This run uses the ASAP7 PDK with modified .lib files. The gates' delay, capacitance and power values were changed, so the results differ from those of the original ASAP7. The other PDK files (.lef, .gds, wire RC) are unchanged.

**config.mk**
```make
export PLATFORM = asap7
export DESIGN_NAME = sdf_stage_ctrl_flat
export DESIGN_NICKNAME = d
export VERILOG_FILES = /design/src/rtl/sdf_stage_ctrl_if.sv /design/src/rtl/sdf_stage_ctrl.sv /design/src/flat_wrapper.sv
export SDC_FILE = /design/constraint.sdc
export NUM_CORES = 1
export LEC_CHECK = 0
export ABC_CLOCK_PERIOD_IN_PS = 410
export BC_NLDM_LIB_FILES = /design/modified/asap7sc7p5t_AO_RVT_FF_nldm_211120.lib /design/modified/asap7sc7p5t_INVBUF_RVT_FF_nldm_220122.lib /design/modified/asap7sc7p5t_OA_RVT_FF_nldm_211120.lib /design/modified/asap7sc7p5t_SIMPLE_RVT_FF_nldm_211120.lib /design/modified/asap7sc7p5t_SEQ_RVT_FF_nldm_220123.lib
export BUFFER_PORTS_ARGS = -buffer_cell BUFx3_ASAP7_75t_R
export CAP_MARGIN = 20
export CORE_MARGIN = 2
export CORE_UTILIZATION = 45
export CORNER = BC
export DETAILED_ROUTE_END_ITERATION = 8
export PLACE_DENSITY = 0.64
export SLEW_MARGIN = 10
export SYNTH_ARGS = -nofsm -noshare
export SYNTH_HDL_FRONTEND = slang
export SYNTH_SLANG_ARGS = --single-unit
```
**constraint.sdc**
```tcl
# times in ps, capacitances in fF
create_clock -name clk -period 410 [get_ports clk]
set_input_delay 20.5 -clock clk [delete_from_list [all_inputs] [get_ports clk]]
set_output_delay 20.5 -clock clk [all_outputs]
set_load 1 [all_outputs]
```
**src/rtl/sdf_stage_ctrl_if.sv**
```systemverilog
// Sample-framing and control bundle between an SDF FFT stage and its sequencer.
// master drives the input framing; slave (the sequencer) drives the stage controls.
interface sdf_stage_ctrl_if #(
    parameter int TW_AW = 5
);
    logic             in_valid;
    logic             in_sof;
    logic             bf_sel;
    logic [TW_AW-1:0] tw_addr;
    logic             out_valid;
    logic             out_sof;
    logic             out_eof;
    logic             err;

    modport master (
        output in_valid, in_sof,
        input  bf_sel, tw_addr, out_valid, out_sof, out_eof, err
    );

    modport slave (
        input  in_valid, in_sof,
        output bf_sel, tw_addr, out_valid, out_sof, out_eof, err
    );
endinterface

```
**src/rtl/sdf_stage_ctrl.sv**
```systemverilog
// Sequencer for one radix-2 SDF FFT stage: butterfly select, twiddle address, output framing.
// Define SDF_CTRL_ERR_EN to enable framing-error detection and recovery.
//
//   state | meaning
//   ------+--------------------------------------------------------------
//   IDLE  | waiting for an accepted in_sof; previous flush may still run
//   FILL  | first DELAY samples of a block go into the delay line
//   BFLY  | second DELAY samples combine with the delay-line output
module sdf_stage_ctrl #(
    parameter int N     = 64,
    parameter int DELAY = 8,
    parameter int TW_AW = $clog2(N / 2)
) (
    input logic            clk,
    input logic            rst,
    sdf_stage_ctrl_if.slave bus
);
    localparam int STRIDE = N / (2 * DELAY);
    localparam int BLKS   = N / (2 * DELAY);
    localparam int CW     = $clog2(DELAY);
    localparam int BW     = (BLKS > 1) ? $clog2(BLKS) : 1;
    localparam int FW     = $clog2(DELAY + 1);

    localparam logic [1:0] S_IDLE = 2'd0;
    localparam logic [1:0] S_FILL = 2'd1;
    localparam logic [1:0] S_BFLY = 2'd2;

    logic [1:0]    state;
    logic [CW-1:0] cnt;
    logic [BW-1:0] blk;
    logic [FW-1:0] flush_left;
    logic          last_blk_flush;

    wire cnt_last = (cnt == CW'(DELAY - 1));
    wire blk_last = (blk == BW'(BLKS - 1));

    always_ff @(posedge clk or posedge rst) begin
        if (rst) begin
            state          <= S_IDLE;
            cnt            <= '0;
            blk            <= '0;
            flush_left     <= '0;
            last_blk_flush <= 1'b0;
        end else begin
            // The delay line drains one sample per clock no matter what the input does.
            if (flush_left != '0)
                flush_left <= flush_left - 1'b1;

            case (state)
                S_IDLE: begin
                    if (bus.in_valid && bus.in_sof) begin
                        cnt   <= CW'(1);
                        blk   <= '0;
                        state <= S_FILL;
                    end
                end
                S_FILL, S_BFLY: begin
`ifdef SDF_CTRL_ERR_EN
                    if (!bus.in_valid) begin
                        state      <= S_IDLE;
                        cnt        <= '0;
                        blk        <= '0;
                        flush_left <= '0;
                    end else if (bus.in_sof) begin
                        state      <= S_FILL;
                        cnt        <= CW'(1);
                        blk        <= '0;
                        flush_left <= '0;
                    end else
`endif
                    begin
                        if (cnt_last) begin
                            cnt <= '0;
                            if (state == S_FILL) begin
                                state <= S_BFLY;
                            end else begin
                                flush_left     <= FW'(DELAY);
                                last_blk_flush <= blk_last;
                                if (blk_last) begin
                                    state <= S_IDLE;
                                end else begin
                                    blk   <= blk + 1'b1;
                                    state <= S_FILL;
                                end
                            end
                        end else begin
                            cnt <= cnt + 1'b1;
                        end
                    end
                end
                default: state <= S_IDLE;
            endcase
        end
    end

    // While flushing, the line output is sample (DELAY - flush_left) of the stored half-block.
    assign bus.bf_sel    = (state == S_BFLY);
    assign bus.out_valid = (state == S_BFLY) || (flush_left != '0);
    assign bus.tw_addr   = (flush_left != '0)
                         ? TW_AW'((DELAY - int'(flush_left)) * STRIDE)
                         : '0;
    assign bus.out_sof   = (state == S_BFLY) && (blk == '0) && (cnt == '0);
    assign bus.out_eof   = (flush_left == FW'(1)) && last_blk_flush;

`ifdef SDF_CTRL_ERR_EN
    // Flagged on the offending sample itself so the upstream source can tag it.
    assign bus.err = (state != S_IDLE) && (!bus.in_valid || bus.in_sof);
`else
    assign bus.err = 1'b0;
`endif
endmodule

```
**src/flat_wrapper.sv**
```systemverilog
// flat-port wrapper written by rule: the top's interface ports become plain ports
module sdf_stage_ctrl_flat 
#(
    parameter int N     = 64,
    parameter int DELAY = 8,
    parameter int TW_AW = $clog2(N / 2)
)
  (clk, rst, bus_in_valid, bus_in_sof, bus_bf_sel, bus_tw_addr, bus_out_valid, bus_out_sof, bus_out_eof, bus_err);
  sdf_stage_ctrl_if #(.TW_AW(TW_AW)) bus_i ();
  input logic clk;
  input logic rst;
  input wire logic [$bits(bus_i.in_valid)-1:0] bus_in_valid;
  input wire logic [$bits(bus_i.in_sof)-1:0] bus_in_sof;
  output wire logic [$bits(bus_i.bf_sel)-1:0] bus_bf_sel;
  output wire logic [$bits(bus_i.tw_addr)-1:0] bus_tw_addr;
  output wire logic [$bits(bus_i.out_valid)-1:0] bus_out_valid;
  output wire logic [$bits(bus_i.out_sof)-1:0] bus_out_sof;
  output wire logic [$bits(bus_i.out_eof)-1:0] bus_out_eof;
  output wire logic [$bits(bus_i.err)-1:0] bus_err;
  assign bus_i.in_valid = bus_in_valid;
  assign bus_i.in_sof = bus_in_sof;
  assign bus_bf_sel = bus_i.bf_sel;
  assign bus_tw_addr = bus_i.tw_addr;
  assign bus_out_valid = bus_i.out_valid;
  assign bus_out_sof = bus_i.out_sof;
  assign bus_out_eof = bus_i.out_eof;
  assign bus_err = bus_i.err;
  sdf_stage_ctrl #(.N(N), .DELAY(DELAY), .TW_AW(TW_AW)) u_core (.clk(clk), .rst(rst), .bus(bus_i));
endmodule
```
**asap7_excerpts/config.mk**
```make
# Excerpt of asap7/config.mk
# A value set with ?= is a default, which the design's own settings replace.
export DONT_USE_CELLS          = *x1p*_ASAP7* *xp*_ASAP7*
export DONT_USE_CELLS          += SDF* ICG*
export IO_PLACER_H             ?= M4
export IO_PLACER_V             ?= M5
export MIN_ROUTING_LAYER       ?= M2
export MIN_CLK_ROUTING_LAYER   ?= M4
export MAX_ROUTING_LAYER       ?= M7
```
**asap7_excerpts/tech.lef**
```lef
# Excerpt of asap7/lef/asap7_tech_1x_201209.lef
LAYER M1
  TYPE ROUTING ;
  DIRECTION VERTICAL ;
  PITCH 0.036 ;
  WIDTH 0.018 ;
END M1
LAYER M2
  TYPE ROUTING ;
  DIRECTION HORIZONTAL ;
  WIDTH 0.018 ;
  PITCH 0.045 0.036 ;
END M2
LAYER M3
  TYPE ROUTING ;
  DIRECTION VERTICAL ;
  PITCH 0.036 ;
  WIDTH 0.018 ;
END M3
LAYER M4
  TYPE ROUTING ;
  DIRECTION HORIZONTAL ;
  PITCH 0.048 ;
  WIDTH 0.024 ;
END M4
LAYER M5
  TYPE ROUTING ;
  DIRECTION VERTICAL ;
  PITCH 0.048 ;
  WIDTH 0.024 ;
END M5
LAYER M6
  TYPE ROUTING ;
  DIRECTION HORIZONTAL ;
  PITCH 0.064 ;
  WIDTH 0.032 ;
END M6
LAYER M7
  TYPE ROUTING ;
  DIRECTION VERTICAL ;
  PITCH 0.064 ;
  WIDTH 0.032 ;
  TYPE ROUTING ;
  DIRECTION VERTICAL ;
END M7
# Excerpt of asap7/lef/asap7sc7p5t_28_R_1x_220121a.lef
SITE asap7sc7p5t
  CLASS CORE ;
  SIZE 0.054 BY 0.270 ;
END asap7sc7p5t
```
**asap7_excerpts/setRC.tcl**
```tcl
# Excerpt of asap7/setRC.tcl
# Resistance in kohm and capacitance in fF, per um of wire. Final timing uses extracted values instead.
set_layer_rc -layer M2 -resistance 4.62311E-02 -capacitance 1.84542E-01
set_layer_rc -layer M3 -resistance 3.63251E-02 -capacitance 1.53955E-01
set_layer_rc -layer M4 -resistance 2.03083E-02 -capacitance 1.89434E-01
set_layer_rc -layer M5 -resistance 1.93005E-02 -capacitance 1.71593E-01
set_layer_rc -layer M6 -resistance 1.18619E-02 -capacitance 1.76146E-01
set_layer_rc -layer M7 -resistance 1.25311E-02 -capacitance 1.47030E-01
set_wire_rc -signal -resistance 3.23151E-02 -capacitance 1.73323E-01
set_wire_rc -clock -resistance 5.13971E-02 -capacitance 1.44549E-01
```
**asap7_excerpts/modified/cells.lib**
```liberty
/* modified .lib (not the original values) */
/* An excerpt, not the whole library; the values are the modified ones that the flow read. Cells:
   for some kinds of gate, the type with the most instances after synthesis (run 1). It also covers
   part of the worst setup path after layout (run 1). Delay tables are given for some arcs of that
   path, cut to the rows and columns near its slews and loads. The other tables are samples, cut to
   their first index points. All files have the units and conditions of the first. Other cells,
   attributes and tables are omitted. */
/* /design/modified/asap7sc7p5t_AO_RVT_FF_nldm_211120.lib (modified) */
library (asap7sc7p5t_AO_RVT_FF_nldm_211120) {
  delay_model : table_lookup;
  capacitive_load_unit (1,ff);
  leakage_power_unit : "1pW";
  time_unit : "1ps";
  voltage_unit : "1V";
  input_threshold_pct_fall : 50;
  input_threshold_pct_rise : 50;
  nom_voltage : 0.77;
  output_threshold_pct_fall : 50;
  output_threshold_pct_rise : 50;
  slew_lower_threshold_pct_fall : 10;
  slew_lower_threshold_pct_rise : 10;
  slew_upper_threshold_pct_fall : 90;
  slew_upper_threshold_pct_rise : 90;
  lu_table_template (delay_template_7x7_x1) {
    variable_1 : input_net_transition;
    variable_2 : total_output_net_capacitance;
  }
  power_lut_template (power_template_7x7_x1) {
    variable_1 : input_transition_time;
    variable_2 : total_output_net_capacitance;
  }
  cell (AO21x1_ASAP7_75t_R) {
    area : 0.08748;
    leakage_power () {
      value : 146.807;
    }
    pin (Y) {
      direction : output;
      function : "(A1 * A2) + (B)";
      timing () {
        related_pin : "A1";
        timing_sense : positive_unate;
        timing_type : combinational;
        cell_rise (delay_template_7x7_x1) {
          index_1 ("5, 10");
          index_2 ("0.72, 1.44, 2.88");
          values ( \
            "18.8274, 22.3007, 28.5218", \
            "20.168, 23.6469, 29.8598" \
          );
        }
      }
      internal_power () {
        related_pin : "B";
        when : "(!A1 * !A2)";
        rise_power (power_template_7x7_x1) {
          index_1 ("5, 10");
          index_2 ("0.72, 1.44, 2.88");
          values ( \
            "0.133282, 0.139553, 0.14499", \
            "0.126883, 0.132042, 0.13767" \
          );
        }
      }
    }
    pin (A1) {
      direction : input;
      capacitance : 0.613808;
    }
    pin (A2) {
      direction : input;
      capacitance : 0.627831;
    }
    pin (B) {
      direction : input;
      capacitance : 0.628118;
    }
  }
}
/* /design/modified/asap7sc7p5t_INVBUF_RVT_FF_nldm_220122.lib (modified) */
library (asap7sc7p5t_INVBUF_RVT_FF_nldm_211120) {
  lu_table_template (delay_template_7x7_x1) {
    variable_1 : input_net_transition;
    variable_2 : total_output_net_capacitance;
  }
  cell (BUFx2_ASAP7_75t_R) {
    area : 0.0729;
    leakage_power () {
      value : 146.124;
    }
    pin (Y) {
      direction : output;
      function : "A";
    }
    pin (A) {
      direction : input;
      capacitance : 0.594353;
    }
  }
  cell (BUFx3_ASAP7_75t_R) {
    area : 0.08748;
    pin (Y) {
      direction : output;
      function : "A";
      timing () {
        related_pin : "A";
        timing_sense : positive_unate;
        timing_type : combinational;
        cell_rise (delay_template_7x7_x1) {
          index_1 ("5, 10, 20");
          index_2 ("1.44, 2.88, 5.76");
          values ( \
            "18.9065, 21.6312, 26.3547", \
            "21.3983, 24.0875, 28.793", \
            "25.7956, 28.5168, 33.2429" \
          );
        }
      }
    }
    pin (A) {
      direction : input;
      capacitance : 0.714318;
    }
  }
  cell (INVx1_ASAP7_75t_R) {
    area : 0.04374;
    leakage_power () {
      value : 85.1283;
    }
    pin (Y) {
      direction : output;
      function : "!A";
      timing () {
        related_pin : "A";
        timing_sense : negative_unate;
        timing_type : combinational;
        cell_rise (delay_template_7x7_x1) {
          index_1 ("40, 80");
          index_2 ("0.72, 1.44, 2.88");
          values ( \
            "18.0689, 24.0025, 33.4475", \
            "24.2859, 32.4327, 45.0232" \
          );
        }
      }
    }
    pin (A) {
      direction : input;
      capacitance : 0.690553;
    }
  }
}
/* /design/modified/asap7sc7p5t_OA_RVT_FF_nldm_211120.lib (modified) */
library (asap7sc7p5t_OA_RVT_FF_nldm_211120) {
  lu_table_template (delay_template_7x7_x1) {
    variable_1 : input_net_transition;
    variable_2 : total_output_net_capacitance;
  }
  cell (OA211x2_ASAP7_75t_R) {
    area : 0.11664;
    leakage_power () {
      value : 184.582;
    }
    pin (Y) {
      direction : output;
      function : "(A1 * B * C) + (A2 * B * C)";
      timing () {
        related_pin : "A1";
        timing_sense : positive_unate;
        timing_type : combinational;
        cell_rise (delay_template_7x7_x1) {
          index_1 ("5, 10");
          index_2 ("1.44, 2.88");
          values ( \
            "17.4231, 20.0191", \
            "18.7008, 21.2108" \
          );
        }
      }
    }
    pin (A1) {
      direction : input;
      capacitance : 0.595283;
    }
    pin (A2) {
      direction : input;
      capacitance : 0.627461;
    }
    pin (B) {
      direction : input;
      capacitance : 0.480719;
    }
    pin (C) {
      direction : input;
      capacitance : 0.491987;
    }
  }
}
/* /design/modified/asap7sc7p5t_SIMPLE_RVT_FF_nldm_211120.lib (modified) */
library (asap7sc7p5t_SIMPLE_RVT_FF_nldm_250407) {
  lu_table_template (delay_template_7x7) {
    variable_1 : input_net_transition;
    variable_2 : total_output_net_capacitance;
  }
  power_lut_template (power_template_7x7) {
    variable_1 : input_transition_time;
    variable_2 : total_output_net_capacitance;
  }
  cell (AND3x1_ASAP7_75t_R) {
    area : 0.08748;
    cell_leakage_power : 115.423;
    leakage_power () {
      value : 115.423;
    }
    pin (Y) {
      direction : output;
      function : "(A * B * C)";
      timing () {
        related_pin : "B";
        timing_sense : positive_unate;
        timing_type : combinational;
        cell_rise (delay_template_7x7) {
          index_1 ("10, 20");
          index_2 ("0.72, 1.44");
          values ( \
            "23.9201, 27.4261", \
            "26.4321, 29.9574" \
          );
        }
      }
      internal_power () {
        related_pin : "C";
        rise_power (power_template_7x7) {
          index_1 ("5, 10");
          index_2 ("0.72, 1.44, 2.88");
          values ( \
            "0.496111, 0.509584, 0.525842", \
            "0.481482, 0.49481, 0.511118" \
          );
        }
      }
    }
    pin (A) {
      direction : input;
      capacitance : 0.574923;
    }
    pin (B) {
      direction : input;
      capacitance : 0.538953;
    }
    pin (C) {
      direction : input;
      capacitance : 0.567967;
    }
  }
  cell (NAND2x1_ASAP7_75t_R) {
    area : 0.08748;
    cell_leakage_power : 100.771;
    leakage_power () {
      value : 100.771;
    }
    pin (Y) {
      direction : output;
      function : "(!A) + (!B)";
      timing () {
        related_pin : "A";
        timing_sense : negative_unate;
        timing_type : combinational;
        cell_rise (delay_template_7x7) {
          index_1 ("5, 10");
          index_2 ("0.72, 1.44, 2.88");
          values ( \
            "8.76308, 11.0256, 15.4237", \
            "10.6152, 12.8913, 17.3193" \
          );
        }
      }
    }
    pin (A) {
      direction : input;
      capacitance : 1.11135;
    }
    pin (B) {
      direction : input;
      capacitance : 1.11297;
    }
  }
  cell (NOR2x1_ASAP7_75t_R) {
    area : 0.08748;
    cell_leakage_power : 62.3871;
    leakage_power () {
      value : 62.3871;
    }
    pin (Y) {
      direction : output;
      function : "(!A * !B)";
      timing () {
        related_pin : "A";
        timing_sense : negative_unate;
        timing_type : combinational;
        cell_rise (delay_template_7x7) {
          index_1 ("5, 10, 20");
          index_2 ("0.72, 1.44, 2.88");
          values ( \
            "9.40427, 12.0226, 17.1436", \
            "11.0935, 13.7954, 18.942", \
            "13.2697, 16.4911, 22.2099" \
          );
        }
      }
    }
    pin (A) {
      direction : input;
      capacitance : 1.18749;
    }
    pin (B) {
      direction : input;
      capacitance : 1.20357;
    }
  }
  cell (OR3x1_ASAP7_75t_R) {
    area : 0.08748;
    cell_leakage_power : 93.1926;
    leakage_power () {
      value : 93.1926;
    }
    pin (Y) {
      direction : output;
      function : "(A) + (B) + (C)";
      timing () {
        related_pin : "A";
        timing_sense : positive_unate;
        timing_type : combinational;
        cell_rise (delay_template_7x7) {
          index_1 ("5, 10");
          index_2 ("0.72, 1.44, 2.88");
          values ( \
            "11.1838, 13.514, 17.8817", \
            "12.7593, 15.0924, 19.4685" \
          );
        }
      }
    }
    pin (A) {
      direction : input;
      capacitance : 0.712528;
    }
    pin (B) {
      direction : input;
      capacitance : 0.668374;
    }
    pin (C) {
      direction : input;
      capacitance : 0.704432;
    }
  }
  cell (TIEHIx1_ASAP7_75t_R) {
    area : 0.04374;
    cell_leakage_power : 2.04104;
    leakage_power () {
      value : 2.04104;
    }
    pin (H) {
      direction : output;
      function : "1";
    }
  }
  cell (XNOR2x2_ASAP7_75t_R) {
    area : 0.16038;
    cell_leakage_power : 243.897;
    leakage_power () {
      value : 243.897;
    }
    pin (Y) {
      direction : output;
      function : "(A * B) + (!A * !B)";
      timing () {
        related_pin : "A";
        timing_sense : non_unate;
        timing_type : combinational;
        cell_rise (delay_template_7x7) {
          index_1 ("5, 10");
          index_2 ("1.44, 2.88");
          values ( \
            "21.5647, 23.9228", \
            "22.7663, 25.13" \
          );
        }
      }
    }
    pin (A) {
      direction : input;
      capacitance : 0.952371;
    }
    pin (B) {
      direction : input;
      capacitance : 0.892619;
    }
  }
}
/* /design/modified/asap7sc7p5t_SEQ_RVT_FF_nldm_220123.lib (modified) */
library (asap7sc7p5t_SEQ_RVT_FF_nldm_220123) {
  lu_table_template (delay_template_7x7) {
    variable_1 : input_net_transition;
    variable_2 : total_output_net_capacitance;
  }
  power_lut_template (passive_power_template_7x1) {
    variable_1 : input_transition_time;
  }
  cell (DFFASRHQNx1_ASAP7_75t_R) {
    area : 0.37908;
    leakage_power () {
      value : 400.409;
    }
    pin (QN) {
      direction : output;
      function : "IQN";
      timing () {
        related_pin : "CLK";
        timing_sense : non_unate;
        timing_type : rising_edge;
        cell_fall (delay_template_7x7) {
          index_1 ("10, 20, 40, 80");
          index_2 ("5.76, 11.52");
          values ( \
            "62.5589, 79.3369", \
            "65.5884, 82.3635", \
            "70.0654, 86.8508", \
            "76.0134, 92.8167" \
          );
        }
      }
    }
    pin (CLK) {
      direction : input;
      capacitance : 0.583656;
      internal_power () {
        when : "(!D * !RESETN * !SETN * !QN)";
        rise_power (passive_power_template_7x1) {
          index_1 ("5, 10");
          values ( \
            "0.538545, 0.530753" \
          );
        }
      }
    }
    pin (D) {
      direction : input;
      capacitance : 0.723178;
    }
    pin (RESETN) {
      direction : input;
      capacitance : 0.931374;
    }
    pin (SETN) {
      direction : input;
      capacitance : 1.35077;
    }
    ff (IQN,IQNN) {
      clear : "!SETN";
      clocked_on : "CLK";
      next_state : "!D";
      preset : "!RESETN";
    }
  }
}
```
Results with the modified .lib:
Word level (Yosys, flattened, before mapping)
Cells that the tools add are included.

Flip-flop bits (word level): 12.

$add $sub $neg: 4. Equal/unequal tests: 9. Mux-type cells: 18. Bitwise gates (word level): 1. Reductions and logical operators: 15.

Operators by type and width (count): $mux 4 (4); $mux 2 (7); $pmux 2 s2 (2); $mux 3 (2); $pmux 3 s2 (1); $mux 5 (1); $reduce_and 5->1 (1); $eq 2x2->1 const B (2); $eq 4x1->1 const B (1); $logic_and 1x1->1 (4); $logic_not 2->1 (2); $ne 2x1->1 const B (2); $ne 2x2->1 const B (2); $reduce_and 2->1 (2); $reduce_bool 4->1 (1); $sub 4x1->4 const B (1); $add 3x1->3 const B (1); $eq 3x3->1 const B (1); $logic_not 3->1 (1); $reduce_and 3->1 (1); $sub 1x3->3 const A (1); $add 2x1->2 const B (1); $eq 2x1->1 const B (1); $reduce_bool 2->1 (1); other kinds (4) (4).

Longest topological paths before layout
Gate-level depths: netlist (run 1).

Depth after elaboration: 5. Depth in mapped cells: 6. Mapped depth without buffers: 4.

Worst setup path after synthesis (run 1)
Ideal clock, no wire load.

Kind: register to register. From: reg u_core.cnt[0]. To: reg u_core.state[0]. Arrival: 202.9 ps. Data required time: 393.8 ps. Slack: 190.9 ps. Cell stages (with the launch flop): 7. Clock period less this slack: 219.1 ps. Path through: DFFASRHQNx1 -> BUFx6f -> OR3x2 -> OR3x1 -> BUFx6f -> AOI21x1 -> AO21x2.

Cells in the longest elaborated chain, start to end: 3.

Ends and longest elaborated chain: start, declared (RTL line sdf_stage_ctrl.sv:29) `logic [CW-1:0] cnt;`; start signal, assigned (RTL line sdf_stage_ctrl.sv:87) `cnt <= cnt + 1'b1;`; $eq 3x3->1 (RTL line sdf_stage_ctrl.sv:34) `wire cnt_last = (cnt == CW'(DELAY - 1));`; $ne 2x1->1 (no source line); $reduce_and 2->1 (no source line); end signal, assigned (RTL line sdf_stage_ctrl.sv:39) `state <= S_IDLE;`; end signal, assigned (RTL line sdf_stage_ctrl.sv:54) `state <= S_FILL;`; end signal, assigned (RTL line sdf_stage_ctrl.sv:75) `state <= S_BFLY;`; end, declared (RTL line sdf_stage_ctrl.sv:28) `logic [1:0] state;`.

No other way between the ends. A chain may end at the register's enable or synchronous reset.

Final worst setup path (run 1)
From: reg u_core.state[1]. To: out bus_out_sof.

Cells in the longest elaborated chain, start to end: 3.

Ends and longest elaborated chain: $eq 2x2->1 (RTL line sdf_stage_ctrl.sv:102) `assign bus.out_sof = (state == S_BFLY) && (blk == '0) && (cnt == '0);`; $logic_and 1x1->1 (2 in series) (RTL line sdf_stage_ctrl.sv:102); end, declared (RTL line flat_wrapper.sv:17) `output wire logic [$bits(bus_i.out_sof)-1:0] bus_out_sof;`.

No other way between the ends.

The excerpt's cells in the synthesized netlist (run 1)
Instances and area: DFFASRHQNx1 (count 12, total area 4.549 µm²); INVx1 (count 11, total area 0.481 µm²); AO21x1 (count 7, total area 0.612 µm²); AND3x1 (count 6, total area 0.525 µm²); BUFx2 (count 6, total area 0.437 µm²); OA211x2 (count 4, total area 0.467 µm²); NAND2x1 (count 4, total area 0.350 µm²); NOR2x1 (count 3, total area 0.262 µm²); XNOR2x2 (count 2, total area 0.321 µm²); OR3x1 (count 2, total area 0.175 µm²); TIEHIx1 (count 1, total area 0.044 µm²); types not in the excerpt (19) (count 29, total area 3.266 µm²); all cells (count 87, total area 11.489 µm²).

Worst setup path after layout (run 1), arc by arc
Loads are pin plus wire capacitance. Wire resistance can move a delay away from a plain table lookup.

Kind: register to output. Clock arrival at the launching flip-flop: 51.1 ps.

Arc by arc: DFFASRHQNx1 (pins CLK to QN, edge in and out rise to fall, wire delay to the input 0.0 ps, input slew 27.1 ps, load 10.58 fF, cell delay 80.1 ps); INVx1 (pins A to Y, edge in and out fall to rise, wire delay to the input 1.4 ps, input slew 73.4 ps, load 2.65 fF, cell delay 41.0 ps); AND2x2 (pins A to Y, edge in and out rise to rise, wire delay to the input 0.2 ps, input slew 51.1 ps, load 2.03 fF, cell delay 29.5 ps); AND3x1 (pins B to Y, edge in and out rise to rise, wire delay to the input 0.2 ps, input slew 16.3 ps, load 0.86 fF, cell delay 26.2 ps); BUFx3 (pins A to Y, edge in and out rise to rise, wire delay to the input 0.1 ps, input slew 13.8 ps, load 1.30 fF, cell delay 22.8 ps).

Arrival: 252.6 ps. Data required time: 389.5 ps. Slack: 136.9 ps.

Results with the modified .lib:
==> impl_table.tex, run 1 <==
\begin{tabular}{lr}
\hline
Metric & Value \\
\hline
\multicolumn{2}{l}{\textbf{Outcome}} \\
\quad Outcome & complete, no violations \\
\multicolumn{2}{l}{\textbf{Yosys}} \\
\quad Area of the mapped netlist & 11.5 um2 \\
\quad Simple-gate portion of the synthesized area & 18.4\% \\
\quad Sequential area share after synthesis & 39.6\% \\
\quad Warnings, synthesis & 1 \\
\quad Fraction of registers with async set/reset & 100\% \\
\quad Fraction of the mapped netlist area in compound gates & 23.4\% \\
\quad Library cells used by synthesis & 30 \\
\quad Cells after Synth & 87 \\
\quad Post-synthesis area per instance & 0.132 um2 \\
\quad XOR/XNOR share of the synthesized area & 4.19\% \\
\quad Dominant combinational cell family by area after synthesis & compound AO/OA/AOI/OAI gates \\
\quad Adder and majority gate portion of the synthesized area & 0\% \\
\quad Synthesized flop and latch total & 12 \\
\quad Most frequently used flop master after synthesis & DFFASRHQNx1 \\
\multicolumn{2}{l}{\textbf{Drt}} \\
\quad Post-route DRC violation count & 0 \\
\quad First-pass iteration count of the detailed router & 2 \\
\quad Vias per cell & 5.60 \\
\quad DRT antenna net count & 0 \\
\quad WL per Instance & 1.40 um \\
\quad Via total after detailed routing & 779 \\
\quad Number of DRC violations after detailed-routing iteration 0 & 41 \\
\quad Sum of routed wire length over all layers & 194 um \\
\multicolumn{2}{l}{\textbf{STA}} \\
\quad RSZ-0062 raised after global routing & no \\
\quad Fmax & 3.66 GHz \\
\quad Final Setup Violations & 0 \\
\quad Slew at the pin with the worst max-slew slack & 127 ps \\
\quad Final critical-path required period & 273 ps \\
\quad Worst clock skew & 2.72 ps \\
\quad Worst slew margin relative to its limit & 60.4\% \\
\quad Final setup TNS & 0 ps \\
\quad Period utilization & 66.6\% \\
\quad Final number of hold-violating endpoints & 0 \\
\quad Max Slew Vio Count & 0 \\
\quad PnR worst setup slack & 137 ps \\
\multicolumn{2}{l}{\textbf{Worst setup path}} \\
\quad Slowest cell on crit path & DFFASRHQNx1 \\
\quad Crit path launch type & register \\
\quad CP max stage delay & 80 ps \\
\quad Endpoint required time on the critical path & 390 ps \\
\quad Critical Setup Path Class & register to output pin \\
\quad Data arrival time of the worst path & 253 ps \\
\quad Type of destination of the critical path & output pin \\
\quad Critical Path Fanout Max & 12 \\
\quad Critical Path, Cell by Cell & INVx1 > AND2x2 > AND3x1 > BUFx3 \\
\multicolumn{2}{l}{\textbf{Clock network}} \\
\quad Register clock-pin slew on the reported worst setup and hold paths & 28 ps \\
\quad Post\_cts resized & 0 \\
\quad Root cell of the clock tree & BUFx2 \\
\quad Clock latency reported for the late side of the worst-skew pair & 51 ps \\
\quad Maximum level of the CTS H-tree & 1 \\
\quad Setup Buffers After CTS & 0 \\
\quad Number of buffers inserted by hold repair at cts & 0 \\
\quad Clock tree from TritonCTS & done \\
\quad Number of clock buffers inserted by TritonCTS & 3 \\
\quad Maximum buffer depth of the clock tree & 2 \\
\quad \# clock sinks & 12 \\
\multicolumn{2}{l}{\textbf{Place}} \\
\quad Final weighted congestion of routability-driven global placement & 0.492 \\
\quad Detailed placement HPWL & 153 um \\
\quad Number of cells in the design after placement & 136 \\
\quad Quantity of I/O buffers inserted on ports & 10 \\
\quad Post-Place Worst Slack & 184 ps \\
\quad Area after detailed placement & 13.0 um2 \\
\multicolumn{2}{l}{\textbf{Floorplan}} \\
\quad Floorplan die area & 81.9 um2 \\
\quad CORE AREA & 24.1 um2 \\
\quad Number of rows in the core area & 18 \\
\quad Initial Utilization & 47.6\% \\
\quad DIE WIDTH & 9.05 um \\
\quad Chip Height & 9.05 um \\
\quad Number of top-level design ports & 14 \\
\multicolumn{2}{l}{\textbf{Pwr}} \\
\quad Comb power frac & 47.7\% \\
\quad Clock network fraction of total power & 9.3\% \\
\quad Leak pwr & 11.6 nW \\
\quad Worst supply voltage drop on vdd & 7.51 mV \\
\quad Overall Power & 0.275 mW \\
\quad Cell internal power dissipation & 0.185 mW \\
\quad Net switching fraction of the power & 32.5\% \\
\quad Portion of total power attributed to sequential cells & 43.0\% \\
\quad Power per Cell Area & 20700 nW/um2 \\
\quad Switching component of the power & 0.0894 mW \\
\multicolumn{2}{l}{\textbf{Worst hold path}} \\
\quad Class of the tightest hold or removal check & primary input to async pin \\
\multicolumn{2}{l}{\textbf{Layout}} \\
\quad Fraction of final layout cells sized beyond drive strength 1 & 32.0\% \\
\quad Filler cell count & 131 \\
\quad Layout Nets & 109 \\
\quad Non-filler instance count after layout & 139 \\
\quad Final cell area excluding filler cells & 13.3 um2 \\
\quad Area growth syn-to-layout & 15.4\% \\
\quad \# diodes & 0 \\
\multicolumn{2}{l}{\textbf{Global routing}} \\
\quad Pin count of the biggest net entering global routing & 13 \\
\quad Sum of overflow across all layers after global routing & 0 \\
\quad GRT Total Usage & 3.15\% \\
\quad Number of global-route vias before repair & 718 \\
\quad Wire length of the first global-routing pass & 329 um \\
\multicolumn{2}{l}{\textbf{Run}} \\
\quad Max\_cap viols & 0 \\
\hline
\end{tabular}
==> layer usage <==
layer / GRT usage, % / vias to the layer above / routed length, um
M1: - / 300 / -
M2: 7.08 / 406 / 72
M3: 5.58 / 59 / 88
M4: 1.68 / 14 / 24
M5: 1.19 / 0 / 8
M6: 0 / 0 / 0
M7: 0 / - / 0
==> kinds of logic after synthesis <==
kind of cell,Yosys count
compound gates,25
xor+xnor,3
other cells,2
simple gates,23
buf+inv,22
flops,12
==> critical path: cells and delay by family, from the launching register on <==
| kind | cells | cell delay, ps |
|---|---|---|
| buffers and inverters | 2 | 64 |
| AND/OR/NAND/NOR | 2 | 56 |
| flip-flops | 1 | 80 |
==> power by group through the flow <==
stage | clock (mW) | combinational, mW | sequential, mW
6_report | 0.0255 | 0.131 | 0.118
3_5_place_dp | 0 | 0.131 | 0.120
4_1_cts | 0.0259 | 0.132 | 0.118
2_1_floorplan | 0 | 0.143 | 0.0988
3_3_place_gp | 0 | 0.131 | 0.120
5_1_grt | 0.0273 | 0.137 | 0.120
==> worst paths after layout <==
check / from / endpoint / slack, ps / cells past startpoint
hold reg to reg: u_core.flush_left[3] / u_core.flush_left[3] / 46 / 1
max in group asynchronous: rst / u_core.cnt[0] / 387 / 2
setup / recovery: u_core.state[1] / bus_out_sof / 137 / 4
hold / removal: rst / u_core.flush_left[0] / 1 / 2
setup reg to reg: u_core.cnt[0] / u_core.state[0] / 181 / 4
min in group clk: bus_in_sof / u_core.cnt[0] / 33 / 4
==> flip-flops by register name (all words and copies together) (netlist names) <==
name                   cells
u_core.flush_left          4
u_core.state               2
u_core.last_blk_flush      1
u_core.blk                 2
u_core.cnt                 3
==> cell type report <==
cell class,instances,area [um2],share of cell area [%]
sequential,12,4.55,34.3
timing repair buffer,10,0.875,6.60
tap,36,1.05,7.92
tie,15,0.656,4.95
clock buffer,3,0.219,1.65
inverter,12,0.627,4.73
multi-input combinational,51,5.28,39.8
==> per-stage QoR <==
stage	utilization [%]	hold slack (ps)
floorplan	-	35.1
global placement	54.0	46.8
detailed placement	54.0	45.6
CTS	54.9	2.40
global route	54.9	4.42
finish	54.9	1.18
==> cell usage after synthesis, types with 2 or more instances <==
| cell | number | area share (%) |
|---|---|---|
| AO21x1 | 7 | 5.3 |
| XNOR2x2 | 2 | 2.8 |
| OA21x2 | 4 | 3.6 |
| BUFx6f | 2 | 2.5 |
| AND2x2 | 2 | 1.5 |
| DFFASRHQNx1 | 12 | 40 |
| OA211x2 | 4 | 4.1 |
| NAND2x1 | 4 | 3.0 |
| AOI21x1 | 3 | 3.0 |
| OR3x1 | 2 | 1.5 |
| AND3x1 | 6 | 4.6 |
| NOR2x1 | 3 | 2.3 |
| INVx1 | 11 | 4.2 |
| OAI21x1 | 4 | 4.1 |
| BUFx2 | 6 | 3.8 |
==> layout by cell type, fill, tap and decap left out, drive strengths merged <==
cell and count:
BUF 13, DFFASRHQN 12, TIEHI 12, INV 12
AO21 8, AND3 7, NAND2 4, OAI21 4
OA211 4, OA21 4, NOR2 3, AOI21 3
TIELO 3, OR3 3, AND2 2, XNOR2 2
OR2 2, AND4 2, AO22 1, AO221 1
XOR2 1
No activity file was read; power rests on OpenSTA's default activity.
==> run 2, diff against run 1 <==
--- a/config.mk
+++ b/config.mk
@@ -5,7 +5,7 @@
 export SDC_FILE = /design/constraint.sdc
 export NUM_CORES = 1
 export LEC_CHECK = 0
-export ABC_CLOCK_PERIOD_IN_PS = 410
+export ABC_CLOCK_PERIOD_IN_PS = 260
 export BC_NLDM_LIB_FILES = /design/modified/asap7sc7p5t_AO_RVT_FF_nldm_211120.lib /design/modified/asap7sc7p5t_INVBUF_RVT_FF_nldm_220122.lib /design/modified/asap7sc7p5t_OA_RVT_FF_nldm_211120.lib /design/modified/asap7sc7p5t_SIMPLE_RVT_FF_nldm_211120.lib /design/modified/asap7sc7p5t_SEQ_RVT_FF_nldm_220123.lib
 export BUFFER_PORTS_ARGS = -buffer_cell BUFx3_ASAP7_75t_R
 export CAP_MARGIN = 20
==> constraint.sdc (replaced) <==
# times in ps, capacitances in fF
create_clock -name clk -period 260 [get_ports clk]
set_input_delay 13 -clock clk [delete_from_list [all_inputs] [get_ports clk]]
set_output_delay 13 -clock clk [all_outputs]
set_load 1 [all_outputs]
Results with the modified .lib:
==> run 2 against run 1 <==
  * Design area is 2.8% higher
  * Non-clock buffer count increased by 3
  * Via count increased by 0.13%
  * Wire length rose by 4.6%
  * Clock skew is 1.5 ps higher
  * Die area did not move
  * Sequential share of layout area shrank 0.92 points
  * Register-to-register slack got worse by 150 ps
  * Sequential cell count unchanged
==> impl_table.tex, run 2 (synthesized netlist as in run 1, its figures left out) <==
\begin{tabular}{lr}
\hline
Metric & Value \\
\hline
\multicolumn{2}{l}{\textbf{Clock network}} \\
\quad Post\_cts resized & 0 \\
\quad Number of clock buffers inserted by TritonCTS & 3 \\
\quad Maximum buffer depth of the clock tree & 2 \\
\quad Root cell of the clock tree & BUFx2 \\
\quad Number of buffers inserted by hold repair at cts & 1 \\
\quad Clock tree from TritonCTS & done \\
\quad Setup Buffers After CTS & 0 \\
\quad Maximum level of the CTS H-tree & 1 \\
\quad \# clock sinks & 12 \\
\quad Clock latency reported for the late side of the worst-skew pair & 54 ps \\
\quad Register clock-pin slew on the reported worst setup and hold paths & 31 ps \\
\multicolumn{2}{l}{\textbf{Layout}} \\
\quad Largest registers in the final layout & u\_core.flush\_left x4, u\_core.cnt x3 \\
\quad \# diodes & 0 \\
\quad Layout Nets & 112 \\
\quad Area growth syn-to-layout & 18.5\% \\
\quad Filler cell count & 144 \\
\quad Register containing the most flip-flops in the final layout & u\_core.flush\_left \\
\quad Fraction of final layout cells sized beyond drive strength 1 & 34.6\% \\
\quad Leading cell types in the layout, fill and taps excluded & BUFx3 (12), DFFASRHQNx1 (12), TIEHIx1 (12) \\
\quad Flip-flop count of the largest register, all copies and words added & 4 \\
\multicolumn{2}{l}{\textbf{STA}} \\
\quad Final critical-path required period & 241 ps \\
\quad Worst clock skew & 4.21 ps \\
\quad Period utilization & 92.7\% \\
\quad RSZ-0062 raised after global routing & no \\
\quad Final Setup Violations & 0 \\
\quad Slew at the pin with the worst max-slew slack & 131 ps \\
\quad Worst slew margin relative to its limit & 59.1\% \\
\quad Max Slew Vio Count & 0 \\
\quad Fmax & 4.15 GHz \\
\quad Final setup TNS & 0 ps \\
\quad Final number of hold-violating endpoints & 0 \\
\multicolumn{2}{l}{\textbf{Worst setup path}} \\
\quad Endpoint required time on the critical path & 247 ps \\
\quad Data arrival time of the worst path & 228 ps \\
\quad RR Startpoint & u\_core.state[0] \\
\quad Crit path launch type & register \\
\quad Critical Setup Path Class & register to output pin \\
\quad Critical Path Fanout Max & 9 \\
\quad Type of destination of the critical path & output pin \\
\quad Launch point of the worst path & u\_core.state[0] \\
\quad Cell depth of the worst flop-to-flop path & 4 \\
\multicolumn{2}{l}{\textbf{Drt}} \\
\quad Sum of routed wire length over all layers & 203 um \\
\quad Vias per cell & 5.45 \\
\quad Number of DRC violations after detailed-routing iteration 0 & 28 \\
\quad WL per Instance & 1.42 um \\
\quad Via total after detailed routing & 780 \\
\quad Post-route DRC violation count & 0 \\
\quad DRT antenna net count & 0 \\
\quad First-pass iteration count of the detailed router & 2 \\
\multicolumn{2}{l}{\textbf{Floorplan}} \\
\quad Initial Utilization & 47.6\% \\
\quad Chip Height & 9.05 um \\
\quad Number of rows in the core area & 18 \\
\quad Floorplan die area & 81.9 um2 \\
\quad DIE WIDTH & 9.05 um \\
\quad CORE AREA & 24.1 um2 \\
\quad Number of top-level design ports & 14 \\
\multicolumn{2}{l}{\textbf{Global routing}} \\
\quad Pin count of the biggest net entering global routing & 13 \\
\quad Sum of overflow across all layers after global routing & 0 \\
\quad Wire length of the first global-routing pass & 328 um \\
\quad GRT Total Usage & 3.30\% \\
\quad Number of global-route vias before repair & 700 \\
\multicolumn{2}{l}{\textbf{Place}} \\
\quad Final weighted congestion of routability-driven global placement & 0.507 \\
\quad Detailed placement HPWL & 159 um \\
\quad Quantity of I/O buffers inserted on ports & 10 \\
\multicolumn{2}{l}{\textbf{Outcome}} \\
\quad Outcome & complete, no violations \\
\multicolumn{2}{l}{\textbf{Worst hold path}} \\
\quad Class of the tightest hold or removal check & primary input to async pin \\
\multicolumn{2}{l}{\textbf{Run}} \\
\quad Max\_cap viols & 0 \\
\multicolumn{2}{l}{\textbf{Pwr}} \\
\quad Leak pwr & 12.1 nW \\
\quad Overall Power & 0.453 mW \\
\quad Power per Cell Area & 33300 nW/um2 \\
\quad Worst supply voltage drop on vdd & 12.1 mV \\
\hline
\end{tabular}
==> run 2: cell count changes in the layout (fill, tap and decap cells not counted), sizes merged <==
cell,change
BUF,+4
==> run 2: metal layers <==
metal / global-route usage [%] / routed length [um]
M2: 7.26 / 76
M6: 0 / 0
M7: 0 / 0
M3: 6.00 / 101
M4: 1.43 / 17
M5: 1.55 / 8
==> run 2: worst paths after layout <==
kind                                   endpoint  slack, ps
hold / removal                    u_core.cnt[1]         13
setup / recovery                    bus_out_sof         19
hold reg to reg            u_core.flush_left[3]         48
setup reg to reg                u_core.state[0]         35
min in group clk                  u_core.cnt[0]         21
max in group asynchronous       u_core.state[1]        221
==> run 2: power breakdown <==
part	internal (mW)	switching, mW
combinational	0.145	0.0803
sequential	0.137	0.0378
clock	0.0262	0.0267
total	0.308	0.145
==> run 2: cell type report <==
type | count | area (um2) | share of cell area, %
Clock buffer | 4 | 0.335 | 2.46
Tie cell | 15 | 0.656 | 4.82
Sequential cell | 12 | 4.55 | 33.4
Inverter | 12 | 0.627 | 4.60
Multi-Input combinational cell | 51 | 5.28 | 38.8
Tap cell | 36 | 1.05 | 7.71
Timing Repair Buffer | 13 | 1.12 | 8.24
==> run 2: worst max-delay path: stages, from the launching register on <==
cell	delay, ps
DFFASRHQNx1	87
AND2x2	39
AND3x1	26
BUFx3	23
==> run 2: per-stage QoR <==
stage	hold WS [ps]	worst slack [ps]	cell area (um2)	cells	util [%]
after floorplan	27.6	40.9	12.1	100	-
after global placement	45.9	41.5	13.2	138	54.7
after detailed placement	47.2	39.1	13.2	138	54.7
after CTS	15.3	17.6	13.6	143	56.4
after global routing	16.7	10.9	13.6	143	56.4
final	12.9	19.1	13.6	143	56.4
==> run 3, diff against run 2 <==
--- a/config.mk
+++ b/config.mk
@@ -7,13 +7,13 @@
 export LEC_CHECK = 0
 export ABC_CLOCK_PERIOD_IN_PS = 260
 export BC_NLDM_LIB_FILES = /design/modified/asap7sc7p5t_AO_RVT_FF_nldm_211120.lib /design/modified/asap7sc7p5t_INVBUF_RVT_FF_nldm_220122.lib /design/modified/asap7sc7p5t_OA_RVT_FF_nldm_211120.lib /design/modified/asap7sc7p5t_SIMPLE_RVT_FF_nldm_211120.lib /design/modified/asap7sc7p5t_SEQ_RVT_FF_nldm_220123.lib
-export BUFFER_PORTS_ARGS = -buffer_cell BUFx3_ASAP7_75t_R
 export CAP_MARGIN = 20
 export CORE_MARGIN = 2
 export CORE_UTILIZATION = 45
 export CORNER = BC
 export DETAILED_ROUTE_END_ITERATION = 8
-export PLACE_DENSITY = 0.64
+export DONT_BUFFER_PORTS = 1
+export PLACE_DENSITY = 0.59
 export SLEW_MARGIN = 10
 export SYNTH_ARGS = -nofsm -noshare
 export SYNTH_HDL_FRONTEND = slang
Results with the modified .lib:
==> run 3 against run 2 <==
  * The flow now finishes with violations (negative hold slack)
  * Sequential power is essentially flat
  * Worst hold slack lost 13 ps
  * Sequential share of layout area grew 2.4 points
  * Non-clock buffer count shrank 9
  * Setup slack gained 18 ps
  * First-iteration DRC count grew 32%
  * Clock skew shrank 0.95 ps
  * Maximum frequency grew 7.8%
  * Design area shrank 6.7%
  * Critical path depth grew 1
==> impl_table.tex, run 3 (synthesized netlist as in run 1, its figures left out) <==
\begin{tabular}{lr}
\hline
Metric & Value \\
\hline
\multicolumn{2}{l}{\textbf{Outcome}} \\
\quad Outcome & complete, but fails checks \\
\quad Violations in the final reports & negative hold slack \\
\multicolumn{2}{l}{\textbf{Global routing}} \\
\quad Number of global-route vias before repair & 677 \\
\quad Sum of overflow across all layers after global routing & 0 \\
\quad Pin count of the biggest net entering global routing & 13 \\
\quad GRT Total Usage & 3.10\% \\
\quad Wire length of the first global-routing pass & 313 um \\
\multicolumn{2}{l}{\textbf{Layout}} \\
\quad Filler cell count & 142 \\
\quad Fraction of final layout cells sized beyond drive strength 1 & 27.8\% \\
\quad Register containing the most flip-flops in the final layout & u\_core.flush\_left \\
\quad Layout Nets & 103 \\
\quad Largest registers in the final layout & u\_core.flush\_left x4, u\_core.cnt x3 \\
\quad Area growth syn-to-layout & 10.5\% \\
\quad Flip-flop count of the largest register, all copies and words added & 4 \\
\quad \# diodes & 0 \\
\quad Leading cell types in the layout, fill and taps excluded & DFFASRHQNx1 (12), TIEHIx1 (12), INVx1 (11) \\
\multicolumn{2}{l}{\textbf{Worst setup path}} \\
\quad Slowest cell on crit path & DFFASRHQNx1 \\
\quad Endpoint required time on the critical path & 302 ps \\
\quad CP max stage delay & 85 ps \\
\quad Critical Path Fanout Max & 9 \\
\quad Register-to-register path setup slack & 37 ps \\
\quad Critical Setup Path Class & register to register \\
\quad Critical Path, Cell by Cell & INVx8 > OR3x1 > AOI21x1 > AO21x2 \\
\quad Total buffers and inverters traversed by the critical path & 1 \\
\quad Data arrival time of the worst path & 265 ps \\
\quad Delay-heaviest family, CP & flip-flops \\
\quad Type of destination of the critical path & register \\
\quad Crit path launch type & register \\
\multicolumn{2}{l}{\textbf{STA}} \\
\quad Hold Worst Slack & -0.216 ps \\
\quad Period utilization & 85.9\% \\
\quad Slew at the pin with the worst max-slew slack & 87.1 ps \\
\quad Final number of hold-violating endpoints & 2 \\
\quad Final Setup Violations & 0 \\
\quad RSZ-0062 raised after global routing & no \\
\quad Worst clock skew & 3.25 ps \\
\quad Final setup TNS & 0 ps \\
\quad Worst slew margin relative to its limit & 72.8\% \\
\quad Final critical-path required period & 223 ps \\
\quad Max Slew Vio Count & 0 \\
\quad Fmax & 4.48 GHz \\
\multicolumn{2}{l}{\textbf{Clock network}} \\
\quad Root cell of the clock tree & BUFx2 \\
\quad Maximum buffer depth of the clock tree & 2 \\
\quad Register clock-pin slew on the reported worst setup and hold paths & 29 ps \\
\quad Maximum level of the CTS H-tree & 1 \\
\quad Clock latency reported for the late side of the worst-skew pair & 52 ps \\
\quad Post\_cts resized & 0 \\
\quad Number of buffers inserted by hold repair at cts & 2 \\
\quad \# clock sinks & 12 \\
\quad Clock tree from TritonCTS & done \\
\quad Number of clock buffers inserted by TritonCTS & 3 \\
\quad Setup Buffers After CTS & 0 \\
\multicolumn{2}{l}{\textbf{Drt}} \\
\quad Sum of routed wire length over all layers & 198 um \\
\quad Number of DRC violations after detailed-routing iteration 0 & 37 \\
\quad WL per Instance & 1.49 um \\
\quad First-pass iteration count of the detailed router & 2 \\
\quad Via total after detailed routing & 761 \\
\quad Post-route DRC violation count & 0 \\
\quad DRT antenna net count & 0 \\
\quad Vias per cell & 5.72 \\
\multicolumn{2}{l}{\textbf{Floorplan}} \\
\quad Initial Utilization & 47.6\% \\
\quad Number of top-level design ports & 14 \\
\quad CORE AREA & 24.1 um2 \\
\quad Chip Height & 9.05 um \\
\quad Floorplan die area & 81.9 um2 \\
\quad DIE WIDTH & 9.05 um \\
\quad Number of rows in the core area & 18 \\
\multicolumn{2}{l}{\textbf{Place}} \\
\quad Quantity of I/O buffers inserted on ports & 0 \\
\quad Final weighted congestion of routability-driven global placement & 0.525 \\
\quad Detailed placement HPWL & 153 um \\
\multicolumn{2}{l}{\textbf{Pwr}} \\
\quad Power per Cell Area & 33300 nW/um2 \\
\quad Worst supply voltage drop on vdd & 7.80 mV \\
\quad Leak pwr & 10.5 nW \\
\multicolumn{2}{l}{\textbf{Run}} \\
\quad Max\_cap viols & 0 \\
\multicolumn{2}{l}{\textbf{Worst hold path}} \\
\quad Class of the tightest hold or removal check & primary input to async pin \\
\hline
\end{tabular}
==> run 3: changes by cell type in the layout (fill, tap and decap cells not counted) <==
| cell | change |
|---|---|
| BUFx4f | -1 |
| BUFx2 | +1 |
| BUFx3 | -10 |
==> run 3: final cells by class <==
type | instances | area, um2 | area share, %
Timing Repair Buffer | 4 | 0.321 | 2.53
Clock buffer | 3 | 0.219 | 1.72
Tie cell | 15 | 0.656 | 5.17
Tap cell | 36 | 1.05 | 8.27
Inverter | 12 | 0.627 | 4.94
Multi-Input combinational cell | 51 | 5.28 | 41.6
Sequential cell | 12 | 4.55 | 35.8
==> run 3: report_power, final <==
part	switching (mW)	leakage (nW)	total, mW	internal (mW)
clock	0.0249	0.219	0.0413	0.0164
combinational	0.0764	7.64	0.206	0.130
sequential	0.0383	2.69	0.175	0.137
==> run 3: final timing paths <==
kind | start | end | depth (start not counted)
setup / recovery | u_core.state[0] | u_core.state[0] | 4
hold / removal | rst | u_core.cnt[2] | 3
setup reg to reg | u_core.state[0] | u_core.state[0] | 4
hold reg to reg | u_core.flush_left[3] | u_core.flush_left[3] | 1
max in group asynchronous | rst | u_core.flush_left[0] | 3
min in group clk | bus_in_sof | u_core.cnt[0] | 3
==> run 3: per-layer routing <==
metal	routed length (um)	vias up	share of wire (%)	GRT usage (%)
M6	0	0	0	0
M5	14	0	7.1	1.81
M7	0	-	0	0
M2	76	420	38	6.25
M4	19	15	9.6	1.68
M1	-	288	-	-
M3	86	38	43	5.58
==> run 3: worst register-to-register path, stage by stage, from the launching register on <==
cell and delay (ps):
DFFASRHQNx1 85, INVx8 19, OR3x1 46, AOI21x1 33
AO21x2 29
==> run 3: per-stage QoR <==
step	worst slack, ps	power [mW]	cells	util [%]	cell area (um2)
floorplan	40.9	0.381	100	-	12.1
global placement	41.1	0.384	128	51.1	12.3
detailed placement	40.0	0.384	128	51.1	12.3
CTS	37.8	0.424	133	52.6	12.7
global route	30.6	0.436	133	52.6	12.7
finish	36.6	0.423	133	52.6	12.7
